### config.mk
export PLATFORM = ihp-sg13g2
export DESIGN_NAME = ram_arbiter
export DESIGN_NICKNAME = d
export VERILOG_FILES = /design/src/rtl/ram_arbiter.sv
export SDC_FILE = /design/constraint.sdc
export NUM_CORES = 1
export LEC_CHECK = 0
export BUFFER_PORTS_ARGS = -buffer_cell sg13g2_buf_2
export CAP_MARGIN = 40
export CELL_PAD_IN_SITES_DETAIL_PLACEMENT = 0
export CELL_PAD_IN_SITES_GLOBAL_PLACEMENT = 1
export CORE_UTILIZATION = 40
export CTS_CLUSTER_SIZE = 6
export DETAILED_ROUTE_END_ITERATION = 8
export GPL_TIMING_DRIVEN = 0
export PLACE_DENSITY = 0.82
export SLEW_MARGIN = 20
export SYNTH_ARGS = -nofsm -noshare
export SYNTH_HDL_FRONTEND = slang
export SYNTH_SLANG_ARGS = --single-unit
### constraint.sdc
create_clock -name clk -period 1.35 [get_ports clk]
set_input_delay 0.27 -clock clk [delete_from_list [all_inputs] [get_ports clk]]
set_output_delay 0.27 -clock clk [all_outputs]
set_load 0.01 [all_outputs]
### src/rtl/ram_arbiter.sv
// Two-port round-robin arbiter in front of a single-port RAM.
// Each accepted request runs IDLE -> ACCESS -> RESP, or IDLE -> RESP when the address is out of range.
module ram_arbiter #(
    parameter int ADDR_W = 32,
    parameter int DATA_W = 32,
    parameter int DEPTH  = 32
) (
    input  logic              clk,
    input  logic              rst_n,

    input  logic              p0_valid,
    input  logic              p0_write,
    input  logic [ADDR_W-1:0] p0_addr,
    input  logic [DATA_W-1:0] p0_wdata,
    output logic              p0_ready,
    output logic              p0_rsp_valid,
    output logic [DATA_W-1:0] p0_rsp_rdata,
    output logic              p0_rsp_err,

    input  logic              p1_valid,
    input  logic              p1_write,
    input  logic [ADDR_W-1:0] p1_addr,
    input  logic [DATA_W-1:0] p1_wdata,
    output logic              p1_ready,
    output logic              p1_rsp_valid,
    output logic [DATA_W-1:0] p1_rsp_rdata,
    output logic              p1_rsp_err,

    output logic              read_ram,
    output logic              write_ram,
    output logic [ADDR_W-1:0] ram_addr,
    output logic [DATA_W-1:0] ram_write_data,
    input  logic [DATA_W-1:0] ram_out
);

    typedef enum logic [1:0] {IDLE, ACCESS, RESP} state_t;

    state_t              state_q, state_d;
    logic                last_q, last_d;
    logic                port_q, port_d;
    logic                write_q, write_d;
    logic [ADDR_W-1:0]   addr_q, addr_d;
    logic [DATA_W-1:0]   wdata_q, wdata_d;
    logic                read_ram_q, read_ram_d;
    logic                write_ram_q, write_ram_d;
    logic                p0_rsp_valid_q, p0_rsp_valid_d;
    logic                p1_rsp_valid_q, p1_rsp_valid_d;
    logic [DATA_W-1:0]   p0_rsp_rdata_q, p0_rsp_rdata_d;
    logic [DATA_W-1:0]   p1_rsp_rdata_q, p1_rsp_rdata_d;
    logic                p0_rsp_err_q, p0_rsp_err_d;
    logic                p1_rsp_err_q, p1_rsp_err_d;
    logic [DATA_W-1:0]   rd_latch_q, rd_latch_d;

    logic                idle;
    logic                grant_port;
    logic                accept;
    logic                sel_write;
    logic [ADDR_W-1:0]   sel_addr;
    logic [DATA_W-1:0]   sel_wdata;
    logic                in_range;

    // On a tie the port that did not win last time is granted.
    assign idle       = (state_q == IDLE);
    assign grant_port = (p0_valid && p1_valid) ? ~last_q : (p1_valid && !p0_valid);
    assign p0_ready   = rst_n && idle && (p0_valid || p1_valid) && !grant_port;
    assign p1_ready   = rst_n && idle && grant_port;
    assign accept     = p0_ready || p1_ready;

    assign sel_write  = grant_port ? p1_write : p0_write;
    assign sel_addr   = grant_port ? p1_addr  : p0_addr;
    assign sel_wdata  = grant_port ? p1_wdata : p0_wdata;
    // The full address width takes part in the range check.
    assign in_range   = (sel_addr < ADDR_W'(DEPTH));

    always_comb begin
        state_d        = state_q;
        last_d         = last_q;
        port_d         = port_q;
        write_d        = write_q;
        addr_d         = addr_q;
        wdata_d        = wdata_q;
        read_ram_d     = 1'b0;
        write_ram_d    = 1'b0;
        p0_rsp_valid_d = 1'b0;
        p1_rsp_valid_d = 1'b0;
        p0_rsp_rdata_d = '0;
        p1_rsp_rdata_d = '0;
        p0_rsp_err_d   = 1'b0;
        p1_rsp_err_d   = 1'b0;

        case (state_q)
            IDLE: begin
                if (accept) begin
                    last_d  = grant_port;
                    port_d  = grant_port;
                    write_d = sel_write;
                    addr_d  = sel_addr;
                    wdata_d = sel_wdata;
                    if (in_range) begin
                        state_d     = ACCESS;
                        read_ram_d  = !sel_write;
                        write_ram_d = sel_write;
                    end else begin
                        state_d        = RESP;
                        p0_rsp_valid_d = !grant_port;
                        p1_rsp_valid_d = grant_port;
                        p0_rsp_err_d   = !grant_port;
                        p1_rsp_err_d   = grant_port;
                    end
                end
            end
            ACCESS: begin
                // The read latch was loaded on the falling edge inside this cycle.
                state_d        = RESP;
                p0_rsp_valid_d = !port_q;
                p1_rsp_valid_d = port_q;
                p0_rsp_rdata_d = (!port_q && !write_q) ? rd_latch_q : '0;
                p1_rsp_rdata_d = ( port_q && !write_q) ? rd_latch_q : '0;
            end
            RESP: begin
                state_d = IDLE;
            end
            default: begin
                state_d = IDLE;
            end
        endcase
    end

    always_ff @(posedge clk or negedge rst_n) begin
        if (!rst_n) begin
            state_q        <= IDLE;
            last_q         <= 1'b1;
            port_q         <= 1'b0;
            write_q        <= 1'b0;
            addr_q         <= '0;
            wdata_q        <= '0;
            read_ram_q     <= 1'b0;
            write_ram_q    <= 1'b0;
            p0_rsp_valid_q <= 1'b0;
            p1_rsp_valid_q <= 1'b0;
            p0_rsp_rdata_q <= '0;
            p1_rsp_rdata_q <= '0;
            p0_rsp_err_q   <= 1'b0;
            p1_rsp_err_q   <= 1'b0;
        end else begin
            state_q        <= state_d;
            last_q         <= last_d;
            port_q         <= port_d;
            write_q        <= write_d;
            addr_q         <= addr_d;
            wdata_q        <= wdata_d;
            read_ram_q     <= read_ram_d;
            write_ram_q    <= write_ram_d;
            p0_rsp_valid_q <= p0_rsp_valid_d;
            p1_rsp_valid_q <= p1_rsp_valid_d;
            p0_rsp_rdata_q <= p0_rsp_rdata_d;
            p1_rsp_rdata_q <= p1_rsp_rdata_d;
            p0_rsp_err_q   <= p0_rsp_err_d;
            p1_rsp_err_q   <= p1_rsp_err_d;
        end
    end

    // RAM read data is only valid while clk is high, so capture it on the falling edge.
    always_comb begin
        rd_latch_d = rd_latch_q;
        if (read_ram_q) begin
            rd_latch_d = ram_out;
        end
    end

    always_ff @(negedge clk or negedge rst_n) begin
        if (!rst_n) begin
            rd_latch_q <= '0;
        end else begin
            rd_latch_q <= rd_latch_d;
        end
    end

    assign read_ram       = read_ram_q;
    assign write_ram      = write_ram_q;
    assign ram_addr       = addr_q;
    assign ram_write_data = wdata_q;
    assign p0_rsp_valid   = p0_rsp_valid_q;
    assign p1_rsp_valid   = p1_rsp_valid_q;
    assign p0_rsp_rdata   = p0_rsp_rdata_q;
    assign p1_rsp_rdata   = p1_rsp_rdata_q;
    assign p0_rsp_err     = p0_rsp_err_q;
    assign p1_rsp_err     = p1_rsp_err_q;

endmodule

==> results of run 1 <==
[worst paths after layout]
check / endpoint / depth (start not counted)
worst max-delay path: p0_ready / 7
worst min-delay path: ram_addr[0] / 3
worst max register to register: rd_latch_q[1] / 4
worst min register to register: last_q / 2
max in group asynchronous: rd_latch_q[16] / 5
min in group asynchronous: ram_write_data[1] / 3
[routing by layer]
metal	wire length [µm]	GRT usage, %	vias to the layer above
Metal5	0	0	-
Metal3	14800	16.0	80
Metal4	381	0	0
Metal1	-	-	2845
Metal2	16700	22.5	2506
[stage by stage]
| step | total power, mW | worst slack [ps] | utilization [%] | std cells | area, µm² |
|---|---|---|---|---|---|
| 2_1_floorplan | 8.15 | 1.23 | - | 518 | 12500 |
| 3_3_place_gp | 8.86 | -1860 | 49.8 | 819 | 15200 |
| 3_5_place_dp | 8.90 | -1000 | 51.1 | 876 | 15600 |
| 4_1_cts | 14.3 | -61.2 | 58.9 | 990 | 18000 |
| 5_1_grt | 14.8 | -103 | 59.0 | 987 | 18000 |
| 6_report | 14.3 | -20.0 | 59.0 | 987 | 18000 |
[worst max-delay path, delay by kind of cell, from the launching register on]
kind / cells / cell delay [ps]
flip-flops: 1 / 190
AND/OR/NAND/NOR: 3 / 300
buffers and inverters: 4 / 240
[placed cells by master, fill, tap and decap left out]
cell type and count:
nor4_1 8, buf_1 44, nor2_2 3, a21oi_1 2, a22oi_1 37, and2_1 64
nand2_2 2, inv_8 1, dfrbpq_1 168, a21o_1 3, buf_4 22, mux2_1 85
or3_1 1, a21oi_2 1, nand2b_1 2, nor2_1 5, mux2_2 1, buf_8 45
nor3_2 1, nand2_1 3, nand3_1 2, inv_1 82, or2_1 2, buf_16 24
and3_1 1, nor3_1 3, nor4_2 5, buf_2 324, dfrbpq_2 3, nor2b_1 2
o21ai_1 39, nand4_1 2
[cell type report]
cell class                      count  area [µm²]  area share, %
Sequential cell                   171        8380           46.5
Inverter                           41         236           1.31
Multi-Input combinational cell    274        3440           19.1
Clock inverter                     42         229           1.27
Buffer                             28         474           2.63
Timing Repair Buffer              378        3720           20.6
Clock buffer                       53        1530           8.52
[flip-flops by register name, indices dropped and copies added (netlist names), 2 cells and up]
name and flops:
p0_rsp_rdata 32, p1_rsp_rdata 32, ram_addr 32, ram_write_data 32, rd_latch_q 32, state_q 2
[kinds of logic (layout without fill, tap and decap cells)]
group,Yosys count,count (layout),share of synthesized area (%)
mux,86,86,12.6
compound gates,82,82,6.65
simple gates,106,106,8.45
buf+inv,73,542,4.87
flops,171,171,67.5
[timing repair]
item / 4_1_cts / 5_1_grt
setup buffers: 24 / 2
pin swaps: 5 / 4
setup endpoints to repair: 114 / 86
gates cloned: 0 / 0
resized for setup: 81 / 14
[where the power goes]
group | switching, mW | total (mW) | internal, mW
logic | 0.599 | 1.28 | 0.685
clock network | 1.80 | 5.45 | 3.65
registers | 0.147 | 7.52 | 7.38
total | 2.55 | 14.3 | 11.7
==> run metrics, run 1 <==
status finished, violations left; violated checks fanout limit, setup timing; RSZ-0062 raised after global routing true; CTS sink cnt 171; Crit. Startpoint state_q[0]; # setup viols final 18; IO Port Bufs 301; leakage power 948 nW; Hold Vio Cnt, Final 0; Max H-tree Level 5; CTS tree built; first-pass GRT wire length 46500 µm; Primary FF master, synth dfrbpq_1; max-fanout violation count 1; Final Max Slew Viols 0; row cnt 46; vias in the first global route 6001; Tapcells 0; Hold Slack 73.7 ps; Yosys reg bits 171; crit path max fanout 3; io pins slightly above 300; dominant cell type by area after synthesis dfrbpq_1; crit start category register; reg2reg start read_ram; total vias in the final route approximately 5400; core area 0.0305 mm²; drt total wl 31800 µm; Area growth syn-to-layout 45.1%; initial DRC count 227; syn_nets 684; Worst path slowest cell dfrbpq_2; fillers 1525; hold wc startpoint p0_addr[0]; Initial Util 40.7%; critical path data arrival time 1100 ps; fin crit share 101%; GP Congestion between 0.6 and 0.7; Worst Tran Pin Value 246 ps; detailed placement HPWL around 25000 µm; CP Class reg -> out; Distinct cells, synth 29; Post-CTS Hold Fix Bufs 0; Syn. warnings 1; fin nets 1141; crit path capture type output pin; most common cell in the synthesized netlist dfrbpq_1; Post-Syn Area per Cell 24.0 µm²; drt via density 5.50; Clock Skews between 20 and 30 ps; Die X 211 µm; CP max stage delay 190 ps; clock latency on the worst-skew pair 390 ps; DRC 0; largest cells by area after synthesis dfrbpq_1, mux2_1, and2_1, a22oi_1, o21ai_1; TritonCTS Buffers 49; Worst-path clk slew 30 ps; Reg2Reg Setup Slack -20 ps; reported max-cap violation count 0; ANT nets after route 0; overall routing resource usage 9.45%; clock root buffer buf_8; DIE AREA around 0.045 mm²; Die Y 211 µm; wire per inst between 30 and 40 µm; largest net degree at the start of global routing 17; CTS Buffer Depth 3; total gr overflow 0; synthesized area between 0.01 and 0.015 mm²; cell mode on critical path buf_8; maximum VDD drop 0.0115 V; Syn Inst Count 518; initial antenna violation count 0; Slew headroom 90.2%; power density over the cells a little under 800 mW/mm²; Hold Crit Class in -> reg; Max Clock Freq 730 MHz; final setup margin -20.0 ps; Ant. Diodes 0; layout cell share with drive strength beyond 1 between 40% and 50%; minimum clock period 1370 ps; TritonRoute pass-1 iters 4; setup_tns -124 ps; area share of the largest cell type after synthesis 67.5%; WP data required about 1100 ps; sequential element share of the synthesized area 67.5%; Synth top cells by count dfrbpq_1, mux2_1, and2_1; CP cell instances nor2_2 > and3_1 > nand2_2 > buf_8 > buf_16 > inv_8 > buf_8
Power figures use the tool's default switching activity.
==> inputs of run 2 (changes only) <==
Settings changed: SETUP_SLACK_MARGIN set to 0.15, TNS_END_PERCENT set to 50.
==> run 2 against run 1 <==
Against the previous run:
- the run still ends with fanout limit, setup timing unresolved
- non-clock buffer count increased by 20
- flip-flop and latch count unchanged
- combinational power increased by 10%
- critical endpoint unchanged
==> run metrics, run 2 (synthesized netlist as in run 1, its figures left out) <==
fin nets 1161 (+1.8%); max-fanout violation count 1 (unchanged); leakage power 917 nW (-3.2%); Die X 211 µm (unchanged); Slew headroom 90.1% (about the same); Internal 11.8 mW (+0.72%); first-pass GRT wire length 46500 µm (-0.15%); final core utilization 61.4% (+2.5 points); WP data required 1080 ps (about the same); Hold Crit Class in -> reg; P_sw 2.59 mW (+1.6%); RR Endpoint ram_write_data[10]; Post-CTS Hold Fix Bufs 0 (unchanged); CTS tree built; Hold Slack 71.1 ps (-2.59 ps); Hold Vio Cnt, Final 0 (unchanged); TritonCTS Buffers 49 (unchanged); DIE AREA 0.0446 mm² (unchanged); wire per inst 32.3 µm (+0.25%); initial antenna violation count 0 (unchanged); setup_tns -1680 ps (-1560 ps); status finished, violations left; Tapcells 0 (unchanged); Area growth syn-to-layout 51.1%; power density over the cells 766 mW/mm² (-3.2%); CTS sink cnt 171 (unchanged); crit path max fanout 8 (+5); reg2reg path depth 16 (+12); CP Class in -> out; Final Max Slew Viols 0 (unchanged); row cnt 46 (unchanged); drt via density 5.34 (-2.9%); WL Metal2 15700 µm (-5.8%); hold wc startpoint p0_wdata[8]; total vias in the final route 5379 (-0.96%); TritonRoute pass-1 iters 4 (unchanged); DR WL Metal3 16500 µm (+12%); reg2reg start state_q[0]; Hold EP ram_write_data[8]; GP Congestion 0.632 (+4.5%); fin crit share 113% (+12 points); reported max-cap violation count 0 (unchanged); core area 0.0305 mm² (unchanged); violated checks fanout limit, setup timing; io pins 302 (unchanged); Initial Util 40.7% (unchanged); clock root buffer buf_8; largest net degree at the start of global routing 17 (unchanged); drt total wl 32600 µm (+2.3%); Metal4 WL post-DR 363 µm (-4.7%); Final Power 14.4 mW (+0.88%); Worst-path clk slew 30 ps (about the same); Max H-tree Level 5 (unchanged); total gr overflow 0 (unchanged); clock latency on the worst-skew pair 390 ps (about the same); crit start category input port; critical path data arrival time 1260 ps (+160 ps); most common cell after layout, fill and taps aside buf_2; maximum VDD drop 0.0177 V (+54%); Reg power frac 52.4% (-0.4 points); Clock Skews 23.3 ps (-1.98 ps); RSZ-0062 raised after global routing true; detailed placement HPWL 25500 µm (+2.1%); Worst Tran Pin Value 248 ps (+2.04 ps); Min-Delay Path Depth 3 (unchanged); Net Sw Frac 18.0% (+0.13 points); layout cell share with drive strength beyond 1 44.8% (+1.0 points); Place WS -1080 ps (-82.8 ps); most frequent cells in the layout buf_2, dfrbpq_1, mux2_1, inv_1, and2_1; final setup margin -182 ps (-162 ps); initial DRC count 223 (-1.8%); Clock power frac 37.9% (-0.3 points); Die Y 211 µm (unchanged); Reg2Reg Setup Slack -120 ps (-100 ps); Comb power frac 9.8% (+0.8 points); minimum clock period 1530 ps (+162 ps); overall routing resource usage 9.44% (-0.011 points); crit path capture type output pin; # setup viols final 40 (+22); vias in the first global route 5939 (-1.0%); Ant. Diodes 0 (unchanged); ANT nets after route 0 (unchanged); DRC 0 (unchanged); CTS Buffer Depth 3 (unchanged); Max Clock Freq 653 MHz (-11%); IO Port Bufs 301 (unchanged)
## run 2: through the flow
step / std cells / cell area (µm²)
after floorplan: 518 / 12500
after global placement: 819 / 15200
after detailed placement: 876 / 15600
after CTS: 989 / 18200
after global routing: 1007 / 18800
final: 1007 / 18800
## run 2: timing repair
item | CTS | global route
setup buffers | 20 | 18
endpoints found under the setup margin | 147 | 136
gates resized for setup | 92 | 56
pin swaps | 3 | 8
## run 2: area by class of cell
class	count	area [µm²]
fill	1497	11800
sequential	171	8380
timing repair buffer	395	4330
multi-input combinational	274	3450
clock buffer	52	1530
buffer	31	611
inverter	41	236
clock inverter	43	234
## run 2: how the worst max path moves through the flow
stage,endpoint,slack (ps),from
finish,p0_ready,-180,rst_n
global route,p0_ready,-260,state_q[0]
CTS,p0_ready,-190,state_q[1]
detailed placement,rd_latch_q[15],-1080,rst_n
global placement,rd_latch_q[27],-1940,rst_n
floorplan,rd_latch_q[0],50,read_ram
## run 2: metal layers
layer / global-route usage (%) / up-vias / share of wire [%]
Metal5: 0 / - / 0
Metal4: 0 / 0 / 1.1
Metal3: 17.1 / 56 / 51
Metal2: 20.9 / 2440 / 48
Metal1: - / 2883 / -
## run 2: power by group through the flow
stage          combinational [mW]  clock [mW]  sequential [mW]
4_1_cts                      1.31        5.50             7.53
3_3_place_gp                 1.16       0.104             7.61
2_1_floorplan               0.419       0.104             7.63
3_5_place_dp                 1.23       0.104             7.57
5_1_grt                      1.50        5.80             7.55
6_report                     1.41        5.45             7.53
## run 2: worst max-delay path, cell delays in order
cell and delay, ps:
buf_4 120, buf_4 140, buf_8 90, and3_1 120
buf_2 80, nand2_2 70, buf_8 90, buf_16 70
buf_16 70, buf_16 70, inv_8 20, buf_8 60
==> inputs of run 3 (changes only) <==
Settings changed: ABC_AREA set to 1, CORE_UTILIZATION 40 to 39, PLACE_DENSITY 0.82 to 0.83.
==> run 3 against run 2 <==
Against the previous run:
- the flow still finishes with violations (fanout limit, setup timing)
- total power up 1.1%
- wire length up 19%
- first-iteration DRC count up 42%
- critical path type is now reg -> reg
- largest power group unchanged
==> run metrics, run 3 <==
wire per inst 30.6 µm (-5.3%); layout cell share with drive strength beyond 1 47.8% (+3.0 points); Hold Crit Class in -> reg; WL Metal2 21300 µm (+36%); drt via density 5.45 (+2.0%); CTS sink cnt 171 (unchanged); initial DRC count 316 (+42%); row cnt 47 (+2.2%); io pins 302 (unchanged); initial antenna violation count 0 (unchanged); CP Class reg -> reg; Worst-path clk slew 30 ps (about the same); # setup viols final 48 (+20%); Max H-tree Level 5 (unchanged); overall routing resource usage 10.4% (+0.96 points); sequential element share of the synthesized area 64.5% (-3.0 points); largest cells by area after synthesis dfrbpq_1, nand2_1, nor3_1, nand3_1, o21ai_1; Initial Util 40.2% (-0.44 points); syn_nets 895 (+31%); Syn. warnings 1 (unchanged); Place WS -1370 ps (-281 ps); Area growth syn-to-layout 61.3%; drt total wl 38900 µm (+19%); fin nets 1422 (+22%); Hold EP ram_write_data[10]; power density over the cells 693 mW/mm² (-9.5%); IO Port Bufs 300 (-0.33%); Reg2Reg Setup Slack -100 ps (+20 ps); Post-Syn Area per Cell 17.8 µm² (-26%); Slew headroom 89.4% (-0.69 points); status finished, violations left; hold wc startpoint p0_wdata[10]; max-fanout violation count 1 (unchanged); detailed placement HPWL 28900 µm (+14%); reported max-cap violation count 0 (unchanged); DIE AREA 0.0473 mm² (+6.1%); Metal3 Usage GRT 16.3% (-0.80 points); grt peak-use layer Metal2; DRC 0 (unchanged); crit path max fanout 7 (-1); GP Congestion 0.586 (-7.3%); Final Power 14.5 mW (+1.1%); Synth top cells by count nand2_1, dfrbpq_1, nor3_1; TritonCTS Buffers 49 (unchanged); Distinct cells, synth 24 (-17%); clock root buffer buf_8; Primary FF master, synth dfrbpq_1; total gr overflow 0 (unchanged); Hold Vio Cnt, Final 0 (unchanged); final setup margin -99.0 ps (+83.1 ps); maximum VDD drop 0.0142 V (-20%); reg2reg start read_ram; Clock Skews 33.5 ps (+10.2 ps); largest net degree at the start of global routing 17 (unchanged); violated checks fanout limit, setup timing; final non-filler cell total 1268 (+26%); GR Util Metal4 0.0928% (+0.093 points); leakage power 928 nW (+1.2%); CTS tree built; core area 0.0323 mm² (+5.8%); Metal4 WL post-DR 1080 µm (+200%); Final Max Slew Viols 0 (unchanged); RR Endpoint rd_latch_q[23]; dpl cells 1101 (+26%); ANT nets after route 0 (unchanged); cell mode on critical path buf_16; reg2reg path depth 6 (-10); synthesized area 0.0130 mm² (+4.6%); crit path capture type register; Syn Inst Count 729 (+41%); Min-Delay Path Depth 3 (unchanged); WP data required 930 ps (-150 ps); vias in the first global route 7126 (+20%); clock latency on the worst-skew pair 400 ps (about the same); RSZ-0062 raised after global routing true; most common cell in the synthesized netlist nand2_1; DR WL Metal3 16500 µm (-0.19%); Worst Tran Pin Value 265 ps (+17.2 ps); Worst path slowest cell dfrbpq_2; Ant. Diodes 0 (unchanged); Die Y 218 µm (+3.0%); Yosys reg bits 171 (unchanged); CTS Buffer Depth 3 (unchanged); TritonRoute pass-1 iters 4 (unchanged); CP max stage delay 200 ps (+60 ps); Tapcells 0 (unchanged); crit start category register; most frequent cells in the layout buf_2, dfrbpq_1, nand2_1, buf_1, inv_1; first-pass GRT wire length 55300 µm (+19%); most common cell after layout, fill and taps aside buf_2; Die X 218 µm (+3.0%); critical path data arrival time 1030 ps (-230 ps); area share of the largest cell type after synthesis 64.5% (-3.0 points); dominant cell type by area after synthesis dfrbpq_1; Metal2 usage 26.3% (+5.3 points); total vias in the final route 6912 (+28%); CP cell instances buf_8 > buf_16 > buf_16 > buf_16 > buf_1 > o21ai_1
-- run 3: routing by layer --
metal	share of wire, %	up-vias
Metal2	55	3228
Metal3	42	146
Metal1	-	3538
Metal4	2.8	0
Metal5	0	-
-- run 3: layout make-up --
| class | count | area (µm²) |
|---|---|---|
| fill | 1536 | 11400 |
| sequential | 171 | 8380 |
| clock buffer | 52 | 1530 |
| timing repair buffer | 445 | 5180 |
| multi-input combinational | 460 | 4400 |
| buffer | 44 | 936 |
| inverter | 53 | 308 |
| clock inverter | 43 | 234 |
-- run 3: worst max-delay path: cells and delay by family (launching register included) --
family / cells / cell delay, ps
AOI/OAI and AO/OA: 1 / 80
buffers and inverters: 5 / 380
DFF: 1 / 200
-- run 3: kinds of logic (layout without fill, tap and decap cells) --
group                  Yosys count  after routing  share of synthesized area (%)
flip-flops                     171            171                           64.5
buffers and inverters           98            637                           5.36
multiplexers                     1              1                          0.140
AND/OR/NAND/NOR                391            391                           25.1
AO/OA/AOI/OAI                   68             68                           4.90
-- run 3: power by group --
part           total, mW  internal [mW]  switching (mW)
registers           7.32           7.18           0.137
clock network       5.46           3.64            1.82
logic               1.76          0.874           0.886
total               14.5           11.7            2.84
-- run 3: worst max-delay path by stage --
stage	from	endpoint
after floorplan	read_ram	rd_latch_q[11]
after global placement	rst_n	p0_ready
after detailed placement	rst_n	ram_write_data[25]
after CTS	rst_n	p0_ready
after global routing	rst_n	p0_ready
final	read_ram	rd_latch_q[23]
-- run 3: metrics by stage --
step | instance area, µm² | hold WS, ps | utilization (%) | setup TNS, ps
2_1_floorplan | 13100 | 284 | - | 0
4_1_cts | 20000 | 55.4 | 61.9 | -913
3_5_place_dp | 16400 | 294 | 50.6 | -115150
3_3_place_gp | 15800 | 288 | 49.0 | -382050
5_1_grt | 21000 | 62.8 | 64.9 | -3590
6_report | 21000 | 77.3 | 64.9 | -2150
-- run 3: repair_timing --
action | in CTS | in global routing
hold buffers | 0 | 0
setup buffers | 44 | 29
resized for setup | 218 | 114
setup endpoints to repair | 144 | 144
pin swaps | 43 | 31
